`config.mk`:
```
export PLATFORM = asap7
export DESIGN_NAME = cache_port_arbiter
export DESIGN_NICKNAME = d
export VERILOG_FILES = /design/src/rtl/cache_port_arbiter.sv
export SDC_FILE = /design/constraint.sdc
export NUM_CORES = 1
export LEC_CHECK = 0
export BUFFER_PORTS_ARGS = -buffer_cell BUFx2_ASAP7_75t_R
export CAP_MARGIN = 20
export CORE_MARGIN = 1
export CORE_UTILIZATION = 34
export CORNER = WC
export CTS_CLUSTER_DIAMETER = 25
export DETAILED_ROUTE_END_ITERATION = 10
export GPL_ROUTABILITY_DRIVEN = 0
export GPL_TIMING_DRIVEN = 0
export PLACE_DENSITY = 0.93
export REMOVE_ABC_BUFFERS = 1
export SLEW_MARGIN = 20
export SYNTH_ARGS = -nofsm -noshare
export SYNTH_HDL_FRONTEND = slang
export SYNTH_SLANG_ARGS = --single-unit
```
`constraint.sdc`:
```
# times in ps, capacitances in fF
create_clock -name clk_i -period 710 [get_ports clk_i]
set_input_delay 71 -clock clk_i [delete_from_list [all_inputs] [get_ports clk_i]]
set_output_delay 71 -clock clk_i [all_outputs]
set_load 10 [all_outputs]
```
`src/rtl/cache_port_arbiter.sv`:
```
// cache_port_arbiter: round-robin owner of the shared cache array port with a hold watchdog
module cache_port_arbiter #(
  parameter int ADDR_W   = 32,
  parameter int DATA_W   = 32,
  parameter int EN_W     = 4,
  parameter int STATUS_W = 2,
  parameter int MAX_HOLD = 64
) (
  input  logic                clk_i,
  input  logic                rst_i,
  input  logic                ld_request_i,
  input  logic                ld_release_i,
  output logic                ld_grant_o,
  input  logic [ADDR_W-1:0]   ld_cache_address_i,
  input  logic [DATA_W-1:0]   ld_cache_data_i,
  input  logic [EN_W-1:0]     ld_cache_read_i,
  input  logic [EN_W-1:0]     ld_cache_write_i,
  input  logic [STATUS_W-1:0] ld_cache_status_i,
  input  logic                st_request_i,
  input  logic                st_release_i,
  output logic                st_grant_o,
  input  logic [ADDR_W-1:0]   st_cache_address_i,
  input  logic [DATA_W-1:0]   st_cache_data_i,
  input  logic [EN_W-1:0]     st_cache_read_i,
  input  logic [EN_W-1:0]     st_cache_write_i,
  input  logic [STATUS_W-1:0] st_cache_status_i,
  output logic [ADDR_W-1:0]   cache_address_o,
  output logic [DATA_W-1:0]   cache_data_o,
  output logic [EN_W-1:0]     cache_read_o,
  output logic [EN_W-1:0]     cache_write_o,
  output logic [STATUS_W-1:0] cache_status_o,
  output logic                busy_o,
  output logic                timeout_o
);
  localparam int CW = $clog2(MAX_HOLD);
  typedef enum logic [1:0] {IDLE, GRANT_LD, GRANT_ST} state_t;
  state_t state, nxt;
  logic last_st;
  logic [CW-1:0] hold;
  always_comb begin
    nxt = state;
    if (state == IDLE)
      nxt = (ld_request_i && st_request_i) ? (last_st ? GRANT_LD : GRANT_ST) :
            ld_request_i ? GRANT_LD : st_request_i ? GRANT_ST : IDLE;
    else if (state == GRANT_LD)
      nxt = ld_release_i ? (st_request_i ? GRANT_ST : IDLE) : GRANT_LD;
    else if (state == GRANT_ST)
      nxt = st_release_i ? (ld_request_i ? GRANT_LD : IDLE) : GRANT_ST;
  end
  always_ff @(posedge clk_i) begin
    if (rst_i) begin
      state     <= IDLE;
      last_st   <= 1'b1;
      hold      <= '0;
      timeout_o <= 1'b0;
    end else begin
      state <= nxt;
      if (nxt != IDLE && nxt != state) last_st <= (nxt == GRANT_ST);
      hold <= (nxt == IDLE || nxt != state) ? '0 :
              (hold == CW'(MAX_HOLD - 1)) ? hold : hold + 1'b1;
      timeout_o <= nxt != IDLE && nxt == state && hold == CW'(MAX_HOLD - 2);
    end
  end
  assign ld_grant_o      = state == GRANT_LD;
  assign st_grant_o      = state == GRANT_ST;
  assign busy_o          = ld_grant_o | st_grant_o;
  assign cache_address_o = ld_grant_o ? ld_cache_address_i : st_grant_o ? st_cache_address_i : '0;
  assign cache_data_o    = ld_grant_o ? ld_cache_data_i    : st_grant_o ? st_cache_data_i    : '0;
  assign cache_read_o    = ld_grant_o ? ld_cache_read_i    : st_grant_o ? st_cache_read_i    : '0;
  assign cache_write_o   = ld_grant_o ? ld_cache_write_i   : st_grant_o ? st_cache_write_i   : '0;
  assign cache_status_o  = ld_grant_o ? ld_cache_status_i  : st_grant_o ? st_cache_status_i  : '0;
endmodule
```
==> results of run 1 <==
[layout make-up]
class | count | area [µm²]
Inverter | 7 | 0.306
Tap cell | 54 | 1.57
Timing Repair Buffer | 240 | 18.1
Sequential cell | 10 | 2.92
Fill cell | 282 | 16.7
Multi-Input combinational cell | 117 | 14.1
Clock buffer | 3 | 0.219
[worst reg2reg max path, delay by kind of cell (launching register included)]
kind,cells,stage delay (ps)
flops,1,122
compound gates,2,120
simple gates,3,180
[worst min-delay path by stage]
stage,start,endpoint,slack (ps),cells after the start
after floorplan,rst_i,last_st,81,2
after global placement,last_st,last_st,88,1
after detailed placement,last_st,last_st,91,1
after CTS,rst_i,last_st,46,3
after global routing,rst_i,last_st,45,3
final,rst_i,last_st,46,3
[routing by layer]
layer | global-route usage | share of wire | vias to the layer above
M3 | 0.244 | 0.39 | 315
M4 | 0.118 | 0.18 | 154
M7 | 0 | 0.0029 | -
M5 | 0.159 | 0.21 | 2
M2 | 0.168 | 0.21 | 1267
M1 | - | - | 1068
M6 | 0 | 0 | 2
[power groups by stage]
stage	registers, W	clock network [W]	logic, W
3_3_place_gp	0.0000165	0	0.0000979
2_1_floorplan	0.0000163	0	0.0000697
6_report	0.0000161	0.00000736	0.000100
4_1_cts	0.0000161	0.00000740	0.000101
3_5_place_dp	0.0000165	0	0.000100
5_1_grt	0.0000162	0.00000792	0.000103
[flip-flops by register name (all words and copies together) (netlist names)]
register,flops
hold,6
state,2
last_st,1
timeout_o,1
[cells in the mapped netlist (3+ instances only)]
cell type,count
AO22x1,74
BUFx2,16
DFFHQNx1,10
INVx1,7
AND3x1,5
NAND2x1,5
OR3x1,5
AND2x2,4
OA211x2,4
BUFx6f,3
NOR2x1,3
OA21x2,3
OAI21x1,3
[through the flow]
| step | area (µm²) | hold slack (ps) |
|---|---|---|
| 2_1_floorplan | 17.3 | 80.7 |
| 3_3_place_gp | 35.8 | 88.4 |
| 3_5_place_dp | 37.0 | 90.5 |
| 4_1_cts | 37.2 | 46.0 |
| 5_1_grt | 37.2 | 45.2 |
| 6_report | 37.2 | 46.5 |
[cell families after synthesis]
group / Yosys count / share of synthesized area
AOI/OAI and AO/OA: 90 / 0.614
DFF: 10 / 0.154
buffers and inverters: 26 / 0.101
and+or+nand+nor: 27 / 0.131
==> results.yml, run 1 <==
outcome:
  status: "finished, final reports clean"
setup_path:
  rr_worst_depth: 5
  critPathKind: "reg -> out"
  critical_path_required_ps: 639
  slowest_stage: "DFFHQNx1"
  crit_path_cell_trace: "INVx1, AND2x2, BUFx10, BUFx6f, AO22x1, BUFx2"
  cpPeakStageDelay_ps: 105
  crit_cells: 6
  crit_arrival_ps: 467
  crit_end: "cache_address_o[6]"
  reg2reg_to: "hold[4]"
  crit_path_start_kind: "flop"
  crit_family: "buffers and inverters"
  reg2reg_slack_ps: 282
  reg2reg_from: "state[0]"
  cp-end-kind: "primary output"
  critical_path_buf_inv_count: 4
  crit_start: "state[1]"
  critPathMaxFanout: 27
cts:
  clk_pin_slew_worst_paths_ps: 27
  cts_resized: 0
  htreeDepth: 1
  clock_path_buffers: 2
  cts_tree: "built"
  cts_buffers: 3
  clk_latency_ps: 57
  cts_hold_buf: 0
  clock-root-buffer: "BUFx2"
  cts_setup_buffers: 0
  cts_sinks: 10
global_routing:
  grt_usage: 0.136
  grt.overflow.total: 0
  grt_max_degree: 28
  grt_pass1_vias: 2957
  grt_pass1_wl_mm: 1.46
cells_and_area:
  layout.cells.non_filler: 431
  layout-drive-gt1-share: 0.684
  antenna_cells: 0
  final_cell_mix: "234 x BUFx2, 74 x AO22x1, 10 x DFFHQNx1"
  syn_to_final_growth_pct: 96.5
  layout_commonest_cell: "BUFx2"
  final_util: 0.690
  fin_nets: 533
pwr:
  clkPwrFrac: 0.059
  power.internal_w: 0.0000505
  p_seq_frac: 0.130
  combPwrFrac: 0.811
  power_density_nw_per_um2: 3330
  netSwitchingPower_w: 0.0000729
  leakagePower_nw: 484
  swShare: 0.588
  finalPower_w: 0.000124
  irDropWorstVdd_mv: 0.553
timing:
  rsz0062_at_grt: "no"
  skew_ps: 3.62
  max_freq_ghz: 1.86
  min_period_ps: 538
  hold_violations: 0
  final-setup-viol-count: 0
  fin_crit_sh: 0.758
  fin_ws_ps: 172
  finalMaxSlewViolations: 0
  worstMarginPinSlew_ps: 115
  setup_tns_ps: 0
  relSlewSlack: 0.640
route:
  drc_errors: 0
  wl_m3_um: 403
  drt-initial-drc-count: 33
  wl_m2_um: 217
  drt_pass1_iterations: 4
  vias: 2808
  via_per_inst: 6.52
  route.m4.wl_um: 184
  wl_per_cell_um: 2.37
  ant_nets: 0
  totalWireLength_mm: 1.02
yosys:
  synth.avg_cell_area_um2: 0.124
  synth_ff_type: "DFFHQNx1"
  yosysWarnings: 1
  syn_inst: 153
  synth_top_area_share: 0.513
  synth-seq-cells: 10
  synth.yosys.seq_area_share: 0.154
  yosys.area.top_type: "AO22x1"
  yosys.cell_types.count: 22
  synthArstFlopShare: 0
  ys_top_cells_by_area: "AO22x1 51%, DFFHQNx1 15%, BUFx2 6.2%"
  syn_area_um2: 18.9
place:
  portBuffers: 231
  dpl.hpwl_um: 939
  post-place-cells: 428
  pre_cts_ws_ps: 245
floorplanning:
  coreArea_um2: 53.9
  start_util: 0.351
  fp.dieH_um: 9.46
  die_area_um2: 89.5
  rows: 27
  pin_count: 232
  fp.dieW_um: 9.46
job:
  drv_cap: 0
min_path:
  hold_path_class: "in -> reg"
(Power assumes the default switching activity.)
==> run 2: changes to the inputs <==
--- a/config.mk
+++ b/config.mk
@@ -5,16 +5,17 @@
 export SDC_FILE = /design/constraint.sdc
 export NUM_CORES = 1
 export LEC_CHECK = 0
+export ABC_AREA = 1
 export BUFFER_PORTS_ARGS = -buffer_cell BUFx2_ASAP7_75t_R
 export CAP_MARGIN = 20
 export CORE_MARGIN = 1
-export CORE_UTILIZATION = 34
+export CORE_UTILIZATION = 30
 export CORNER = WC
 export CTS_CLUSTER_DIAMETER = 25
 export DETAILED_ROUTE_END_ITERATION = 10
 export GPL_ROUTABILITY_DRIVEN = 0
 export GPL_TIMING_DRIVEN = 0
-export PLACE_DENSITY = 0.93
+export PLACE_DENSITY = 0.84
 export REMOVE_ABC_BUFFERS = 1
 export SLEW_MARGIN = 20
 export SYNTH_ARGS = -nofsm -noshare
==> constraint.sdc (replaced) <==
# times in ps, capacitances in fF
create_clock -name clk_i -period 450 [get_ports clk_i]
set_input_delay 45 -clock clk_i [delete_from_list [all_inputs] [get_ports clk_i]]
set_output_delay 45 -clock clk_i [all_outputs]
set_load 10 [all_outputs]
==> results.yml, run 2 <==
setup_path:
  crit_arrival_ps: 396
  critPathKind: "reg -> out"
  reg2reg_from: "state[1]"
  reg2reg_slack_ps: 47
  cpPeakStageDelay_ps: 96
  slowest_stage: "DFFHQNx2"
  reg2reg_to: "timeout_o"
  cpMostUsedCell: "BUFx3"
  crit_path_start_kind: "flop"
  crit_path_cell_trace: "BUFx3, NOR2x2, BUFx6f, BUFx2, AO22x1, BUFx3"
  cp-end-kind: "primary output"
  rr_worst_depth: 9
  critPathMaxFanout: 13
  critical_path_required_ps: 405
cts:
  clk_pin_slew_worst_paths_ps: 27
  clk_latency_ps: 57
  cts_hold_buf: 0
  clock-root-buffer: "BUFx2"
  cts_tree: "built"
  cts_sinks: 10
  cts_buffers: 3
  htreeDepth: 1
  clock_path_buffers: 2
pwr:
  clkPwrFrac: 0.043
  p_seq_frac: 0.095
  power_density_nw_per_um2: 6070
  irDropWorstVdd_mv: 1.28
  swShare: 0.566
  leakagePower_nw: 700
  netSwitchingPower_w: 0.000153
  combPwrFrac: 0.862
  power.internal_w: 0.000116
route:
  wl_per_cell_um: 2.26
  drt-initial-drc-count: 44
  vias: 3074
  wl_m2_um: 321
  via_per_inst: 6.46
  ant_nets: 0
  drc_errors: 0
  drt_pass1_iterations: 3
  wl_m3_um: 459
  route.m4.wl_um: 142
  totalWireLength_mm: 1.08
min_path:
  hold_depth: 3
  hp-start: "rst_i"
  hold_path_class: "in -> reg"
  hold_path_end: "state[0]"
outcome:
  status: "finished, final reports clean"
cells_and_area:
  syn_to_final_growth_pct: 112
  fill_cells: 327
  layout-drive-gt1-share: 0.736
  multi_input_area_um2: 16.1
  largest_register: "hold"
  layout_commonest_cell: "BUFx2"
  largestRegisters: "hold (6), state (2)"
  final-seq-area_um2: 2.93
  fin_nets: 572
  final_util: 0.659
  final_cell_mix: "204 x BUFx2, 51 x AO22x1, 36 x BUFx6f"
  antenna_cells: 0
  largest_reg_flops: 6
yosys:
  yosysWarnings: 1
  synth.avg_cell_area_um2: 0.121
  synth.most_common_cell: "AO22x1"
  synth.yosys.seq_area_share: 0.139
  synth_common_cells: "65 x AO22x1, 17 x INVx1, 13 x BUFx2"
  synth-seq-cells: 10
  synth_ff_type: "DFFHQNx1"
  synth_top_area_share: 0.407
  syn_inst: 173
  yosys.cell_types.count: 24
  syn_area_um2: 21.0
  synthArstFlopShare: 0
  ys_top_cells_by_area: "AO22x1 41%, DFFHQNx1 14%, AO22x2 6.3%"
  yosys.area.top_type: "AO22x1"
timing:
  max_freq_ghz: 2.27
  finalMaxSlewViolations: 0
  rsz0062_at_grt: "yes"
  relSlewSlack: 0.714
  hold_violations: 0
  skew_ps: 3.47
  worstMarginPinSlew_ps: 91.6
  fin_ws_ps: 8.60
  final-setup-viol-count: 0
  min_period_ps: 441
  fin_crit_sh: 0.981
place:
  portBuffers: 231
  pre_cts_ws_ps: -84.7
  dpl.hpwl_um: 885
floorplanning:
  fp.dieW_um: 10.4
  die_area_um2: 107
  coreArea_um2: 67.4
  start_util: 0.311
  rows: 30
  pin_count: 232
  fp.dieH_um: 10.4
global_routing:
  grt_usage: 0.113
  grt_max_degree: 24
  grt.overflow.total: 0
  grt_pass1_vias: 2949
  grt_pass1_wl_mm: 1.55
job:
  drv_cap: 0
[run 2: cell count changes in the layout (fill, tap and decap cells not counted), moves of 4 or more]
cell	before	now
NAND2x1	5	9
AO22x1	74	51
AOI21x1	1	6
AND3x1	5	1
AO22x2	0	23
BUFx2	234	204
OA211x2	4	0
AND2x2	4	9
BUFx3	1	16
BUFx6f	5	36
INVx1	7	16
NOR3x1	1	6
BUFx12f	0	5
OR3x1	5	1
[run 2: through the flow]
step / area (µm²) / cells / power (W) / hold WS (ps) / TNS, ps
floorplan: 19.4 / 155 / 0.000172 / 73.2 / -17825
global placement: 38.0 / 446 / 0.000223 / 98.9 / -18612
detailed placement: 39.6 / 458 / 0.000227 / 99.8 / -3094
CTS: 42.6 / 468 / 0.000256 / 33.4 / 0
global route: 44.4 / 476 / 0.000276 / 36.4 / -27.7
finish: 44.4 / 476 / 0.000270 / 37.8 / 0
[run 2: cell families after synthesis]
logic type / count (synthesis) / synth area share
flip-flops: 10 / 0.139
XOR/XNOR: 1 / 0.00765
buffers and inverters: 36 / 0.110
AO/OA/AOI/OAI: 89 / 0.553
AND/OR/NAND/NOR: 37 / 0.191
[run 2: how the worst max path moves through the flow]
stage	startpoint	end	slack [ps]	cells past startpoint
final	state[1]	cache_address_o[19]	9	6
after global routing	state[1]	cache_address_o[19]	-3	6
after CTS	state[1]	cache_read_o[3]	0.3	7
after detailed placement	state[0]	cache_status_o[1]	-85	8
after global placement	state[0]	hold[4]	-250	5
after floorplan	state[0]	hold[4]	-239	5
[run 2: cell type report]
type | count | share of cell area
Clock buffer | 3 | 0.00493
Tap cell | 60 | 0.0394
Timing Repair Buffer | 258 | 0.510
Multi-Input combinational cell | 127 | 0.362
Inverter | 18 | 0.0184
Sequential cell | 10 | 0.0660
[run 2: power by group through the flow]
| stage | registers (W) | logic, W | clock network, W |
|---|---|---|---|
| floorplan | 0.0000271 | 0.000145 | 0 |
| global placement | 0.0000273 | 0.000195 | 0 |
| detailed placement | 0.0000274 | 0.000200 | 0 |
| CTS | 0.0000255 | 0.000219 | 0.0000118 |
| global route | 0.0000257 | 0.000238 | 0.0000124 |
| finish | 0.0000256 | 0.000232 | 0.0000117 |
[run 2: timing repair]
item                                    4_1_cts  5_1_grt
endpoints found under the setup margin       85       42
hold endpoints to repair                      0        0
pin swaps                                     1        1
resized for setup                            91       41
gates cloned                                  0        1
setup buffers                                 9        7
[run 2: per-layer routing]
layer / GRT usage / vias to the layer above
M1: - / 1142
M2: 0.205 / 1433
M3: 0.206 / 341
M4: 0.0562 / 156
M5: 0.0932 / 2
M6: 0 / 0
M7: 0 / -
[run 2: critical path: cells and delay by family (launching register included)]
kind	cells	cell delay [ps]
AO/OA/AOI/OAI	1	47
AND/OR/NAND/NOR	1	26
flip-flops	1	96
buffers and inverters	4	167
==> run 3: changes to the inputs <==
--- a/config.mk
+++ b/config.mk
@@ -8,8 +8,10 @@
 export ABC_AREA = 1
 export BUFFER_PORTS_ARGS = -buffer_cell BUFx2_ASAP7_75t_R
 export CAP_MARGIN = 20
+export CELL_PAD_IN_SITES_DETAIL_PLACEMENT = 1
+export CELL_PAD_IN_SITES_GLOBAL_PLACEMENT = 1
 export CORE_MARGIN = 1
-export CORE_UTILIZATION = 30
+export CORE_UTILIZATION = 19
 export CORNER = WC
 export CTS_CLUSTER_DIAMETER = 25
 export DETAILED_ROUTE_END_ITERATION = 10
==> constraint.sdc (replaced) <==
# times in ps, capacitances in fF
create_clock -name clk_i -period 450 [get_ports clk_i]
set_input_delay 45 -clock clk_i [delete_from_list [all_inputs] [get_ports clk_i]]
set_output_delay 45 -clock clk_i [all_outputs]
set_load 5 [all_outputs]
==> results.yml, run 3 (same netlist as run 2, synthesis figures left out) <==
outcome:
  status: "finished, final reports clean"
setup_path:
  critical_path_required_ps: 405
  reg2reg_from: "state[0]"
  cp-end-kind: "primary output"
  crit_path_start_kind: "flop"
  critPathMaxFanout: 12
  reg2reg_to: "hold[0]"
  rr_worst_depth: 9
  crit_arrival_ps: 383
  reg2reg_slack_ps: 60
  critPathKind: "reg -> out"
  crit_start: "state[1]"
  crit_end: "cache_data_o[11]"
timing:
  final-setup-viol-count: 0
  rsz0062_at_grt: "no"
  max_freq_ghz: 2.33
  min_period_ps: 428
  fin_crit_sh: 0.952
  setup_tns_ps: 0
  finalMaxSlewViolations: 0
  fin_ws_ps: 21.6
  relSlewSlack: 0.711
  skew_ps: 3.85
  hold_violations: 0
  worstMarginPinSlew_ps: 92.6
cts:
  cts_sinks: 10
  cts_buffers: 3
  clock-root-buffer: "BUFx2"
  cts_hold_buf: 0
  htreeDepth: 1
  clock_path_buffers: 2
  clk_pin_slew_worst_paths_ps: 27
  cts_tree: "built"
  clk_latency_ps: 58
pwr:
  irDropWorstVdd_mv: 1.67
  leakagePower_nw: 552
  finalPower_w: 0.000196
  power_density_nw_per_um2: 4730
floorplanning:
  pin_count: 232
  fp.dieH_um: 12.5
  start_util: 0.196
  rows: 38
  die_area_um2: 156
  fp.dieW_um: 12.5
  coreArea_um2: 107
place:
  dpl.hpwl_mm: 1.01
  portBuffers: 231
  dpl-instance-area_um2: 40.1
  pre_cts_ws_ps: -116
cells_and_area:
  layout_commonest_cell: "BUFx2"
  largest_register: "hold"
  antenna_cells: 0
  layout-drive-gt1-share: 0.701
  fin_nets: 567
  syn_to_final_growth_pct: 97.8
  final_cell_mix: "233 x BUFx2, 65 x AO22x1, 15 x INVx1"
  largest_reg_flops: 6
  fill_cells: 763
  largestRegisters: "hold (6), state (2)"
  fin_area_um2: 41.5
route:
  vias: 2893
  drt-initial-drc-count: 26
  wl_per_cell_um: 2.32
  drt_pass1_iterations: 3
  via_per_inst: 5.94
  drc_errors: 0
  ant_nets: 0
  totalWireLength_mm: 1.13
global_routing:
  grt.overflow.total: 0
  grt_usage: 0.0801
  grt_max_degree: 26
  grt_pass1_vias: 3038
  grt_pass1_wl_mm: 1.58
job:
  drv_cap: 0
min_path:
  hold_path_class: "in -> reg"
==> run 3: changes by cell type in the layout (fill, tap and decap cells not counted) <==
cell     before  now
AO22x1       51   65
AO22x2       23    9
BUFx12f       5    1
BUFx2       204  233
BUFx3        16   13
BUFx4         0    1
BUFx4f        0    1
BUFx6f       36    7
INVx1        16   15
INVx2         2    3
==> run 3: area by class of cell <==
type                            count  area [µm²]  area share
Clock buffer                        3       0.219     0.00528
Inverter                           18       0.831      0.0200
Multi-Input combinational cell    127        15.8       0.382
Sequential cell                    10        2.93      0.0707
Tap cell                           76        2.22      0.0535
Timing Repair Buffer              253        19.4       0.468
==> run 3: layer usage <==
metal / wire, µm / track usage
M2: 359 / 0.153
M3: 431 / 0.140
M4: 164 / 0.0387
M5: 174 / 0.0669
M6: 0 / 0
M7: 0 / 0
==> run 3: stage by stage <==
step | utilization | instances | hold WS [ps]
finish | 0.388 | 487 | 39.3
global route | 0.388 | 487 | 37.3
CTS | 0.386 | 484 | 37.4
floorplan | - | 155 | 73.2
detailed placement | 0.375 | 474 | 104
global placement | 0.360 | 462 | 100
==> run 3: what timing repair did <==
| action | 4_1_cts | 5_1_grt |
|---|---|---|
| setup buffers | 10 | 4 |
| gates resized for setup | 19 | 2 |
| endpoints found under the setup margin | 76 | 20 |
| pin swaps | 2 | 1 |
| cloned | 0 | 1 |
==> run 3: power by group <==
group	internal, W	leakage (nW)	total [W]	switching, W
Sequential	0.0000239	27.1	0.0000257	0.00000178
Combinational	0.0000670	522	0.000159	0.0000911
Clock	0.00000533	2.83	0.0000118	0.00000647
==> run 3: worst max-delay path, cell delays in order (launching register included) <==
cell	delay, ps
DFFHQNx2	105
BUFx6f	37
NOR2x2	22
BUFx2	33
BUFx4	45
AO22x1	38
BUFx2	43
==> run 3: how the worst min path moves through the flow <==
stage / start / end / slack [ps] / cells after the start
after CTS: rst_i / state[1] / 37 / 3
after global placement: rst_i / state[1] / 100 / 3
after detailed placement: rst_i / state[1] / 104 / 3
final: rst_i / state[1] / 39 / 3
after global routing: rst_i / state[1] / 37 / 3
after floorplan: rst_i / state[1] / 73 / 2
